**src/rtl/hazard_ctrl.sv**
```systemverilog
// rtl/hazard_ctrl.sv - pipeline sequencer: load-use bubbles, branch/jump flushes, memory freeze, perf counters
module hazard_ctrl #(
  parameter int LU_CYCLES = 1,
  parameter int WAIT_MAX  = 64,
  parameter int CNT_W     = 16
) (
  input  logic             CLK,
  input  logic             RSTn,
  input  logic [4:0]       rs_id,
  input  logic [4:0]       rt_id,
  input  logic             use_rs_id,
  input  logic             use_rt_id,
  input  logic [4:0]       Wreg_addr_ex,
  input  logic             MemRead_ex,
  input  logic             RegWrite_ex,
  input  logic             branch_taken_ex,
  input  logic             jump_id,
  input  logic             mem_busy,
  output logic             pc_en,
  output logic             ifid_en,
  output logic             ifid_flush,
  output logic             idex_en,
  output logic             idex_flush,
  output logic             exmem_en,
  output logic             mem_timeout,
  output logic [CNT_W-1:0] stall_cnt,
  output logic [CNT_W-1:0] flush_cnt
);

  localparam int WW = $clog2(WAIT_MAX + 1);
  localparam logic [WW-1:0] WAIT_LIM = WW'(WAIT_MAX);

  typedef enum logic [1:0] {RUN, LU_STALL, MEM_WAIT} state_t;

  state_t           state_q, state_d;
  state_t           ret_q, ret_d;
  state_t           eff;
  logic [1:0]       lu_cnt_q, lu_cnt_d;
  logic [WW-1:0]    wait_cnt_q, wait_cnt_d;
  logic             timeout_q, timeout_d;
  logic [CNT_W-1:0] stall_cnt_q, stall_cnt_d;
  logic [CNT_W-1:0] flush_cnt_q, flush_cnt_d;
  logic             stall_inc, flush_inc;
  logic             load_use;

  assign load_use = MemRead_ex & RegWrite_ex & (Wreg_addr_ex != 5'd0) &
                    ((use_rs_id & (rs_id == Wreg_addr_ex)) |
                     (use_rt_id & (rt_id == Wreg_addr_ex)));

  // Next-state and pipeline controls; mem_busy > branch > load-use > jump
  always_comb begin
    state_d    = state_q;
    ret_d      = ret_q;
    lu_cnt_d   = lu_cnt_q;
    wait_cnt_d = wait_cnt_q;
    timeout_d  = timeout_q;
    stall_inc  = 1'b0;
    flush_inc  = 1'b0;
    pc_en      = 1'b1;
    ifid_en    = 1'b1;
    idex_en    = 1'b1;
    exmem_en   = 1'b1;
    ifid_flush = 1'b0;
    idex_flush = 1'b0;
    // once memory is ready again, a wait episode behaves exactly like the state it interrupted
    eff        = (state_q == MEM_WAIT) ? ret_q : state_q;

    if (mem_busy) begin
      pc_en     = 1'b0;
      ifid_en   = 1'b0;
      idex_en   = 1'b0;
      exmem_en  = 1'b0;
      stall_inc = 1'b1;
      if (state_q == MEM_WAIT) begin
        if (wait_cnt_q != '1) wait_cnt_d = wait_cnt_q + WW'(1);
      end else begin
        ret_d      = state_q;
        state_d    = MEM_WAIT;
        wait_cnt_d = WW'(1);
      end
      if (wait_cnt_d >= WAIT_LIM) timeout_d = 1'b1;
    end else begin
      wait_cnt_d = '0;
      state_d    = eff;
      if (eff == LU_STALL) begin
        // EX already holds the load or a bubble, so branch/load-use are not evaluated here
        pc_en      = 1'b0;
        ifid_en    = 1'b0;
        idex_flush = 1'b1;
        stall_inc  = 1'b1;
        lu_cnt_d   = lu_cnt_q - 2'd1;
        if (lu_cnt_q == 2'd1) state_d = RUN;
      end else if (branch_taken_ex) begin
        ifid_flush = 1'b1;
        idex_flush = 1'b1;
        flush_inc  = 1'b1;
      end else if (load_use) begin
        pc_en      = 1'b0;
        ifid_en    = 1'b0;
        idex_flush = 1'b1;
        stall_inc  = 1'b1;
        if (LU_CYCLES > 1) begin
          lu_cnt_d = 2'(LU_CYCLES - 1);
          state_d  = LU_STALL;
        end
      end else if (jump_id) begin
        ifid_flush = 1'b1;
        flush_inc  = 1'b1;
      end
    end

    // reset holds the pipe frozen and loading NOPs
    if (!RSTn) begin
      pc_en      = 1'b0;
      ifid_en    = 1'b0;
      idex_en    = 1'b0;
      exmem_en   = 1'b0;
      ifid_flush = 1'b1;
      idex_flush = 1'b1;
    end

    stall_cnt_d = (stall_inc && stall_cnt_q != '1) ? stall_cnt_q + CNT_W'(1) : stall_cnt_q;
    flush_cnt_d = (flush_inc && flush_cnt_q != '1) ? flush_cnt_q + CNT_W'(1) : flush_cnt_q;
  end

  // State registers update on the falling edge alongside the pipeline registers
  always_ff @(negedge CLK or negedge RSTn) begin
    if (!RSTn) begin
      state_q     <= RUN;
      ret_q       <= RUN;
      lu_cnt_q    <= '0;
      wait_cnt_q  <= '0;
      timeout_q   <= 1'b0;
      stall_cnt_q <= '0;
      flush_cnt_q <= '0;
    end else begin
      state_q     <= state_d;
      ret_q       <= ret_d;
      lu_cnt_q    <= lu_cnt_d;
      wait_cnt_q  <= wait_cnt_d;
      timeout_q   <= timeout_d;
      stall_cnt_q <= stall_cnt_d;
      flush_cnt_q <= flush_cnt_d;
    end
  end

  assign mem_timeout = timeout_q;
  assign stall_cnt   = stall_cnt_q;
  assign flush_cnt   = flush_cnt_q;

endmodule

```
**config.mk**
```make
export PLATFORM = ihp-sg13g2
export DESIGN_NAME = hazard_ctrl
export DESIGN_NICKNAME = d
export VERILOG_FILES = /design/src/rtl/hazard_ctrl.sv
export SDC_FILE = /design/constraint.sdc
export NUM_CORES = 1
export LEC_CHECK = 0
export ABC_AREA = 1
export ABC_CLOCK_PERIOD_IN_PS = 2500
export BUFFER_PORTS_ARGS = -buffer_cell sg13g2_buf_2
export CAP_MARGIN = 30
export CORE_UTILIZATION = 50
export CTS_CLUSTER_SIZE = 6
export DETAILED_ROUTE_END_ITERATION = 10
export PLACE_DENSITY = 0.73
export SYNTH_ARGS = -nofsm -noshare
export SYNTH_HDL_FRONTEND = slang
export SYNTH_SLANG_ARGS = --single-unit
```
**constraint.sdc**
```tcl
create_clock -name CLK -period 2.5 [get_ports CLK]
set_input_delay 0.25 -clock CLK [delete_from_list [all_inputs] [get_ports CLK]]
set_output_delay 0.25 -clock CLK [all_outputs]
set_load 0.01 [all_outputs]
```
# == Yosys cells after proc, flatten, opt, wreduce, memory -nomap -nowiden ==
# Cells that the tools add are included.
# word_totals
register_bits,46
input_bits,24
output_inout_bits,39
wordCells,63
# classes
add_sub_neg,4
n_lt_le_gt_ge,1
eq_ne,9
n_mux,30
bitwise,7
n_reduce_logical,5
# ops
cell,count
"adder 16 x 1 -> 16 bit, second input constant",2
"inequality test 16 bit, second input constant",2
2-to-1 mux 7 bit,4
2-to-1 mux 1 bit,21
== test 5 bit,2
2-to-1 mux 2 bit,5
"adder 7 x 1 -> 7 bit, second input constant",1
">= comparator 7 bit, second input constant",1
"inequality test 7 bit, second input constant",1
bitwise AND 1 bit,5
nonzero test 5 bit,1
"== test 2 x 1 -> 1 bit, second input constant",2
AND reduction 2 bit,2
"== test 2 bit, second input constant",1
logical AND 1 bit,2
"inequality test 2 bit, second input constant",1
"subtractor 2 x 1 -> 2 bit, second input constant",1
inverter 1 bit,1
bitwise OR 1 bit,1

# == Logic depth before layout (Yosys ltp) ==
# Gate-level depths: netlist of the first run.
# depth
depth_word,9
depth_mapped,15
depth_no_buf,14

==> results.md, run 1 <==
* Crit path required time at 2250 ps
* Initial antenna violation count at 0
* Clock Sink Count at 46
* Die area at 0.01743 mm²
* Final setup viols at 17
* Crit path capture type: output port
* Vias per cell at 5.315
* Synth Instances at 316
* TritonCTS Buffers at 9
* Least-Margin Pin Slew at 274.7 ps
* Critical Path Slowest Stage Cell: dfrbpq_2
* Buf+Inv Stages, Crit Path at 5
* CP Max Fanout at 3
* Routed WL at 10.51 mm
* Yosys top cell by area: dfrbpq_1
* Synthesized cell area at 0.004708 mm²
* Boundary pin count at 63
* Cells after DPL at 398
* Failing checks: setup timing
* Synth unique cells at 25
* Total power at 2.483 mW
* ANT cells at 0
* Post-DRT Antenna Nets at 0
* GRT Util Overall at 0.07868
* Internal at 1.760 mW
* Mean Syn Cell Area at 14.90 µm²
* Worst slack, placed at -114.9 ps
* Clock Latency Late Sink at 230 ps
* Core area at 0.009117 mm²
* Die X at 132.0 µm
* #FFs+latches synth at 46
* Element type at the critical path start: flip-flop
* Kind of critical path: flip-flop to output port
* Sequential power share at 0.514
* Worst path cell trace: inv_4, a21oi_2, buf_2, nor2_2, buf_1, inv_2, nand2_2, a21oi_2, o21ai_1, buf_2
* Peak VDD IR at 4.427 mV
* Setup TNS at -788.2 ps
* CTS tree: built
* Status: complete, but fails checks
* Warnings from Yosys at 1
* Max-fanout violation count at 0
* Vias in the first global route at 2,525
* Clock Skew at 12.45 ps
* Slew Limit Fails at 0
* RSZ-0062 raised after global routing: yes
* Vias after detailed routing at 2,636
* Max-cap violations at 0
* Top cells by area, synth: dfrbpq_1 (48%), nand2_1 (9.7%), nand3_1 (6.6%), xnor2_1 (6.2%), inv_1 (4.0%)
* Fraction of layout cells with a size suffix above 1 at 0.3266
* Final Hold Fails at 0
* Pin count of the biggest net entering global routing at 9
* Fill cells at 436
* CP arrival at 2360 ps
* Top-area cell type share of the netlist area at 0.4786
* # H-tree levels at 3
* Worst path max stage delay at 200 ps
* Pwr per Cell Area at 379.8 mW/mm²
* Min-delay worst type: flip-flop to flip-flop
* Register area share after synthesis at 0.4786
* Clk pin slew, worst setup/hold paths at 30 ps
* First-pass GRT wire length at 15.63 mm
* CTS max path bufs at 2
* Port Buffers at 62
* Final instance area at 0.006537 mm²
* Switching share of power at 0.2911
* Finished Layout Cells at 496
* Die H at 132.0 µm
* Nets@finish at 520
* Combinational share of power at 0.302
* DRT iter0 DRCs at 205
* Slew Limit Headroom at 0.8904
* Clock Tree Root: buf_4
* Post-route setup slack at -108.4 ps
* Most frequent cells in the layout: inv_1 (73), buf_2 (66), buf_1 (54)
* Gpl congestion at 0.4973
* Initial core utilization at 0.5164
* P_sw at 0.7228 mW
* Clock share of power at 0.185
* First drt pass iteration count at 4
* FP Rows at 25
* Routed WL per cell at 21.19 µm
* Detailed placement HPWL at 6.807 mm
* Placed cell area at 0.005425 mm²
* Most common cell after layout, fill and taps aside: inv_1
* Grt total ovfl at 0
* Syn-to-layout area delta at 38.84%
* Tap Count at 0
* Cell leakage power at 204.3 nW
* Syn nets at 340
* DRC Markers at 0
* CP top delay family: buffers and inverters
power by group through the flow:
stage	sequential (mW)	clock, mW	combinational, mW
after global routing	1.29	0.526	0.814
after detailed placement	1.27	0.0801	0.496
after global placement	1.26	0.0801	0.479
after CTS	1.27	0.457	0.618
final	1.28	0.458	0.749
after floorplan	1.27	0.0801	0.299
cell type report:
class                           count  area (µm²)  area share
Inverter                           34       219.5     0.03358
Multi-Input combinational cell    225        2301      0.3519
Timing Repair Buffer              134        1368      0.2093
Clock inverter                     48       261.3     0.03997
Sequential cell                    46        2257      0.3453
Clock buffer                        9       130.6     0.01998
cell usage after synthesis (all sizes together):
| master | instances |
|---|---|
| dfrbpq | 46 |
| nor2 | 22 |
| xnor2 | 20 |
| nand3b | 2 |
| o21ai | 8 |
| nand3 | 34 |
| and3 | 1 |
| nand4 | 3 |
| nor2b | 10 |
| nor3 | 13 |
| xor2 | 11 |
| a221oi | 1 |
| or2 | 1 |
| nand2b | 3 |
| nand2 | 80 |
| inv | 35 |
| a21oi | 15 |
| buf | 10 |
| and2 | 1 |
path summary, 6_finish.rpt:
check / from / endpoint / slack (ps) / cells past startpoint
min: mem_timeout / mem_timeout / 280 / 1
min in group asynchronous: RSTn / stall_cnt[10] / 1540 / 1
min reg2reg: mem_timeout / mem_timeout / 280 / 1
max reg2reg: state_q[0] / state_q[0] / 160 / 31
max in group asynchronous: RSTn / stall_cnt[5] / 580 / 3
max: state_q[0] / idex_flush / -110 / 10
flip-flops by register name (all words and copies together), names as in the netlist:
name	count
mem_timeout	1
lu_cnt_q	2
flush_cnt	16
stall_cnt	16
state_q	2
wait_cnt_q	7
ret_q	2
stage by stage:
stage	utilization	hold slack, ps
floorplan	-	260.9
global placement	0.5950	273.1
detailed placement	0.5950	273.2
CTS	0.6704	281.0
global route	0.7170	288.3
finish	0.7170	276.9
per-layer routing:
layer / GRT usage / part of all wire / wire, µm / vias up
Metal5: 0 / 0 / 0 / -
Metal4: 0.001084 / 0.041 / 436 / 0
Metal3: 0.1092 / 0.37 / 3879 / 76
Metal2: 0.2190 / 0.59 / 6192 / 1158
Metal1: - / - / - / 1402
timing repair:
action	4_1_cts	5_1_grt
setup endpoints to repair	4	28
hold buffers	0	0
setup buffers	36	12
pin swaps	3	10
gates resized for setup	14	60
cells by family (layout without fill, tap and decap cells):
kind of cell,after synthesis,count (layout),synth area share
compound gates,24,24,0.04740
xor+xnor,31,31,0.09557
buf+inv,45,225,0.06513
flops,46,46,0.4786
simple gates,170,170,0.3133
(Power assumes the default switching activity.)
==> inputs of run 2 (changes only) <==
--- a/config.mk
+++ b/config.mk
@@ -13,6 +13,7 @@
 export CTS_CLUSTER_SIZE = 6
 export DETAILED_ROUTE_END_ITERATION = 10
 export PLACE_DENSITY = 0.73
+export SETUP_SLACK_MARGIN = 0.5
 export SYNTH_ARGS = -nofsm -noshare
 export SYNTH_HDL_FRONTEND = slang
 export SYNTH_SLANG_ARGS = --single-unit
==> run 2 against run 1 <==
Against the previous run:
- the flow still finishes with violations (setup timing)
- first-iteration DRC count is 16% higher
- core utilization is 12 points higher
- count of clock-buffer cells in the layout stayed put
- non-clock buffer count is 56 higher
- register-to-register slack better by 80 ps
- critical path type is now primary input to output port
==> results.md, run 2 (synthesized netlist as in run 1, its figures left out) <==
* Status: complete, but fails checks
* Failing checks: setup timing
* Slew Limit Headroom at 0.8893 (-0.001108)
* Sequential power share at 0.470 (-0.044)
* Placed cell area at 0.005541 mm² (+2.1%)
* Final Hold Fails at 0 (unchanged)
* Worst slack, placed at -91.13 ps (+23.76 ps)
* WHS Path Cells at 2 (+1)
* FP Rows at 25 (unchanged)
* Clock Tree Root: buf_4
* CTS Hold Bufs at 0 (unchanged)
* Post-DRT Antenna Nets at 0 (unchanged)
* R2R cell count at 12 (-61%)
* P_sw at 0.7923 mW (+9.6%)
* Max-fanout violation count at 0 (unchanged)
* CP top delay family: buffers and inverters
* Clock Sink Count at 46 (unchanged)
* Most common cell after layout, fill and taps aside: buf_1
* Gpl congestion at 0.5008 (+0.70%)
* Slew Limit Fails at 0 (unchanged)
* RR Startpoint: flush_cnt[1]
* CTS tree: built
* RSZ-0062 raised after global routing: yes
* Kind of critical path: primary input to output port
* Combinational share of power at 0.350 (+0.048)
* Tmin final at 2921 ps
* Clock share of power at 0.180 (-0.005)
* TritonCTS Buffers at 9 (unchanged)
* Achievable frequency at 342.3 MHz
* Internal at 1.917 mW (+8.9%)
* # H-tree levels at 3 (unchanged)
* Final instance area at 0.007644 mm² (+17%)
* Worst path max stage delay at 140 ps (-60 ps)
* Min-delay src: wait_cnt_q[6]
* Clock Latency Late Sink at 250 ps (+20 ps)
* Critical R2R Capture: flush_cnt[10]
* Routed WL at 13.39 mm (+27%)
* Core area at 0.009117 mm² (unchanged)
* Initial antenna violation count at 0 (unchanged)
* Register Area at 0.002317 mm² (+2.7%)
* Fill cells at 296 (-32%)
* Crit path capture type: output port
* GRT Util Overall at 0.09022 (+0.01153)
* ANT cells at 0 (unchanged)
* WHS Endpoint: wait_cnt_q[5]
* Max-cap violations at 0 (unchanged)
* DRT iter0 DRCs at 238 (+16%)
* Die H at 132.0 µm (unchanged)
* Least-Margin Pin Slew at 277.5 ps (+2.778 ps)
* Nets@finish at 576 (+11%)
* Final setup viols at 36 (+19)
* Fraction of layout cells with a size suffix above 1 at 0.4257 (+0.09911)
* Detailed placement HPWL at 6.667 mm (-2.1%)
* Pin count of the biggest net entering global routing at 9 (unchanged)
* Critical Path Slowest Stage Cell: nand3_1
* Initial core utilization at 0.5164 (unchanged)
* Syn-to-layout area delta at 62.35%
* Crit path required time at 2250 ps (about the same)
* Die X at 132.0 µm (unchanged)
* Peak VDD IR at 4.628 mV (+4.5%)
* Clock Skew at 33.93 ps (+21.48 ps)
* Tcrit/Tclk final at 1.168
* CTS max path bufs at 2 (unchanged)
* Grt total ovfl at 0 (unchanged)
* Vias in the first global route at 2,889 (+14%)
* WHS at 300.9 ps (+24.06 ps)
* Post-route setup slack at -421.1 ps (-312.6 ps)
* Vias per cell at 5.569 (+4.8%)
* Most frequent cells in the layout: buf_1 (92), inv_1 (71), nand2_2 (55)
* First-pass GRT wire length at 18.07 mm (+16%)
* R2r setup slk at 240 ps (+80 ps)
* Cell leakage power at 179.3 nW (-12%)
* Clk pin slew, worst setup/hold paths at 30 ps (about the same)
* DRC Markers at 0 (unchanged)
* Multi-input logic area at 0.002384 mm² (+3.6%)
* First drt pass iteration count at 4 (unchanged)
* Buf+Inv Stages, Crit Path at 27 (+22)
* Die area at 0.01743 mm² (unchanged)
* Pwr per Cell Area at 354.5 mW/mm² (-6.7%)
* CP arrival at 2670 ps (+310 ps)
* Vias after detailed routing at 3,074 (+17%)
* Routed WL per cell at 24.26 µm (+14%)
* Element type at the critical path start: primary input
* Switching share of power at 0.2924 (+0.001322)
* Min-delay worst type: flip-flop to flip-flop
* Port Buffers at 62 (unchanged)
* Boundary pin count at 63 (unchanged)
* CP Max Fanout at 2 (-1)
* Tap Count at 0 (unchanged)
-- run 2: changes by cell type in the layout (fill, tap and decap cells not counted), sizes merged --
| cell | before | now |
|---|---|---|
| buf | 143 | 199 |
-- run 2: routing by layer --
layer   track usage  wire, µm
Metal3       0.1236      4617
Metal4     0.001626      1133
Metal2       0.2529      7622
Metal5            0        16
-- run 2: final cells by class --
type,instances,area share
inverters,34,0.02920
clock inverters,48,0.03418
multi-input cells,225,0.3119
repair buffers,190,0.3045
flip-flops and latches,46,0.3031
clock buffers,9,0.01709
-- run 2: how the worst max path moves through the flow --
stage               slack, ps  cells after the start            end            start
floorplan                  50                     13   flush_cnt[0]  Wreg_addr_ex[2]
CTS                       -90                     11     ifid_flush         ret_q[1]
detailed placement        -90                     14   flush_cnt[8]  Wreg_addr_ex[1]
global placement          -70                     11  flush_cnt[15]  Wreg_addr_ex[0]
global route             -590                     34     idex_flush  Wreg_addr_ex[4]
finish                   -420                     33     idex_flush  Wreg_addr_ex[4]
-- run 2: power groups by stage --
stage                     clock, mW  sequential [mW]  combinational (mW)
final                         0.489             1.27               0.947
after global routing          0.552             1.28                1.02
after CTS                     0.465             1.27               0.779
after detailed placement     0.0801             1.28               0.516
after global placement       0.0801             1.27               0.505
after floorplan              0.0801             1.28               0.320
-- run 2: timing repair --
action                     4_1_cts  5_1_grt
gates resized for setup        105       59
setup endpoints to repair       69       76
setup buffers                   74       18
pin swaps                       19       19
-- run 2: through the flow --
step                      power (mW)  setup TNS (ps)  utilization  instances
after global routing           2.850           -8951       0.8384        552
after CTS                      2.510          -499.8       0.7897        534
final                          2.710           -7070       0.8384        552
after detailed placement       1.871           -1726       0.6078        404
after floorplan                1.675               0            -        316
after global placement         1.856           -1102       0.6078        404
-- run 2: worst register-to-register path: stages, from the launching register on --
cell and delay [ps]:
dfrbpq_2 200, nand2_2 90, nor3_2 190, nand4_1 300
nor3_2 170, nand4_1 260, nor3_2 190, nand3_1 240
buf_1 190, nand2_2 90, buf_8 100, nand2_2 60
nand2_2 50
==> inputs of run 3 (changes only) <==
--- a/config.mk
+++ b/config.mk
@@ -9,10 +9,10 @@
 export ABC_CLOCK_PERIOD_IN_PS = 2500
 export BUFFER_PORTS_ARGS = -buffer_cell sg13g2_buf_2
 export CAP_MARGIN = 30
-export CORE_UTILIZATION = 50
+export CORE_UTILIZATION = 55
 export CTS_CLUSTER_SIZE = 6
 export DETAILED_ROUTE_END_ITERATION = 10
-export PLACE_DENSITY = 0.73
+export PLACE_DENSITY = 0.8
 export SETUP_SLACK_MARGIN = 0.5
 export SYNTH_ARGS = -nofsm -noshare
 export SYNTH_HDL_FRONTEND = slang
==> run 3 against run 2 <==
Against the previous run:
- the run still ends with setup timing unresolved
- flip-flop and latch count unchanged
- critical path depth shrank 19
- highest routed layer unchanged
- cell count decreased by 8.0%
- power decreased by 5.9%
- register-to-register slack gained 130 ps
- worst hold slack better by 9.6 ps
- first-iteration DRC count fell by 5.5%
- die area decreased by 6.7%
- sequential power is essentially flat
==> results.md, run 3 (synthesized netlist as in run 1, its figures left out) <==
* Status: complete, but fails checks
* Failing checks: setup timing
* Vias in the first global route at 2,661 (-7.9%)
* DRT iter0 DRCs at 225 (-5.5%)
* CP Max Fanout at 8 (+6)
* # H-tree levels at 3 (unchanged)
* Routed WL per cell at 22.07 µm (-9.0%)
* Die X at 127.5 µm (-3.4%)
* R2R cell count at 11 (-1)
* WHS Path Cells at 1 (-1)
* Initial core utilization at 0.5632 (+0.04673)
* Kind of critical path: primary input to flip-flop
* Launch point of the worst path: rs_id[2]
* TritonCTS Buffers at 9 (unchanged)
* Nets@finish at 532 (-7.6%)
* Min-delay worst type: flip-flop to flip-flop
* Post-route setup slack at -29.42 ps (+391.6 ps)
* Max-fanout violation count at 0 (unchanged)
* Worst path max stage delay at 140 ps (about the same)
* Total power at 2.551 mW (-5.9%)
* Cell leakage power at 151.2 nW (-16%)
* Min-delay src: lu_cnt_q[1]
* Port Buffers at 62 (unchanged)
* Critical R2R Capture: flush_cnt[8]
* Boundary pin count at 63 (unchanged)
* Finished Layout Cells at 508 (-8.0%)
* Critical Path Slowest Stage Cell: nand3_1
* Cells after DPL at 400 (-0.99%)
* Vias per cell at 5.433 (-2.4%)
* First-pass GRT wire length at 16.67 mm (-7.8%)
* RSZ-0062 raised after global routing: yes
* Die area at 0.01626 mm² (-6.7%)
* CTS Hold Bufs at 0 (unchanged)
* GRT Util Overall at 0.09139 (+0.001175)
* Routed WL at 11.21 mm (-16%)
* Pin count of the biggest net entering global routing at 9 (unchanged)
* Detailed placement HPWL at 6.914 mm (+3.7%)
* FP Rows at 24 (-4.0%)
* Vias after detailed routing at 2,760 (-10%)
* CP most frequent cell: nand2_2
* Initial antenna violation count at 0 (unchanged)
* Peak VDD IR at 4.762 mV (+2.9%)
* Final setup viols at 17 (-53%)
* R2r setup slk at 370 ps (+130 ps)
* Gpl congestion at 0.4928 (-1.6%)
* DRC Markers at 0 (unchanged)
* CP arrival at 1380 ps (-1290 ps)
* Die H at 127.5 µm (-3.4%)
* Syn-to-layout area delta at 50.06%
* Pwr per Cell Area at 361.0 mW/mm² (+1.8%)
* Element type at the critical path start: primary input
* CTS max path bufs at 2 (unchanged)
* Crit path capture type: flip-flop
* Clock Sink Count at 46 (unchanged)
* Clock Skew at 16.10 ps (-17.83 ps)
* Most frequent cells in the layout: inv_1 (73), buf_1 (66), nand2_1 (42)
* Core area at 0.008361 mm² (-8.3%)
* Max-cap violations at 0 (unchanged)
* First drt pass iteration count at 4 (unchanged)
* Grt total ovfl at 0 (unchanged)
* Worst path cell trace: buf_2, xor2_1, nor3_2, nand3_1, nand2_2, nand3_1, nand2_2, buf_1, buf_2, buf_8, nand2_2, buf_8, nand2_2, nand2_2
* Clk pin slew, worst setup/hold paths at 30 ps (about the same)
* CTS tree: built
* Slew Limit Fails at 0 (unchanged)
* Clock Tree Root: buf_4
* Final Hold Fails at 0 (unchanged)
* Clock Latency Late Sink at 230 ps (-20 ps)
* RR Startpoint: flush_cnt[1]
* Post-DRT Antenna Nets at 0 (unchanged)
* Fill cells at 298 (+0.68%)
* Least-Margin Pin Slew at 316.9 ps (+39.41 ps)
* Crit path required time at 1350 ps (-900 ps)
* ANT cells at 0 (unchanged)
* Most common cell after layout, fill and taps aside: inv_1
* Tap Count at 0 (unchanged)
* Fraction of layout cells with a size suffix above 1 at 0.3819 (-0.04383)
* Slew Limit Headroom at 0.8736 (-0.01572)
* WHS Endpoint: lu_cnt_q[1]
==> run 3: cell count changes in the layout (fill, tap and decap cells not counted), moves of 2 or more <==
cell     before  now
nand2_2      55   38
nor2_2        8    6
buf_1        92   66
buf_8        47   38
buf_2        46   38
nor2_1       14   16
nand2_1      25   42
inv_1        71   73
inv_2         8    6
==> run 3: worst max path at each step <==
stage / endpoint / slack (ps) / cells after the start
6_report: stall_cnt[3] / -30 / 14
5_1_grt: stall_cnt[3] / -130 / 14
4_1_cts: ifid_flush / 6 / 10
3_5_place_dp: flush_cnt[12] / -110 / 14
3_3_place_gp: stall_cnt[0] / -70 / 12
2_1_floorplan: flush_cnt[0] / 50 / 13
==> run 3: cell type report <==
| type | instances | area (µm²) | share of cell area |
|---|---|---|---|
| clock buffer | 9 | 130.6 | 0.01849 |
| clock inverter | 48 | 261.3 | 0.03698 |
| inverter | 34 | 212.3 | 0.03005 |
| multi-input combinational | 225 | 2306 | 0.3264 |
| sequential | 46 | 2315 | 0.3277 |
| timing repair buffer | 146 | 1840 | 0.2604 |
==> run 3: repair_timing <==
| item | in CTS | in global routing |
|---|---|---|
| gates resized for setup | 69 | 41 |
| pin swaps | 7 | 4 |
| setup buffers | 36 | 16 |
| endpoints found under the setup margin | 77 | 77 |
==> run 3: per-stage QoR <==
step                hold slack (ps)  setup WS (ps)  TNS, ps    util  instance area, µm²
floorplan                     260.9          54.69        0       -                4783
global placement              272.9         -65.14    -1391  0.6597                5516
detailed placement            282.2         -106.9    -1632  0.6606                5523
CTS                           306.8          5.831        0  0.7932                6632
global route                  338.0         -132.8    -3180  0.8451                7065
finish                        310.5         -29.42   -114.8  0.8451                7065
==> run 3: report_power, final <==
part,internal [mW],switching [mW]
clock,0.193,0.274
sequential,1.20,0.0666
combinational,0.449,0.373
total,1.84,0.713
==> run 3: layer usage <==
metal	GRT usage	wire (µm)
Metal3	0.1137	3793
Metal5	0	31
Metal2	0.2691	6812
Metal4	0.002650	575
==> run 3: critical path: cells and delay by family <==
family                 cells  cell delay (ps)
buffers and inverters      5              400
XOR/XNOR                   1              100
AND/OR/NAND/NOR            8              630
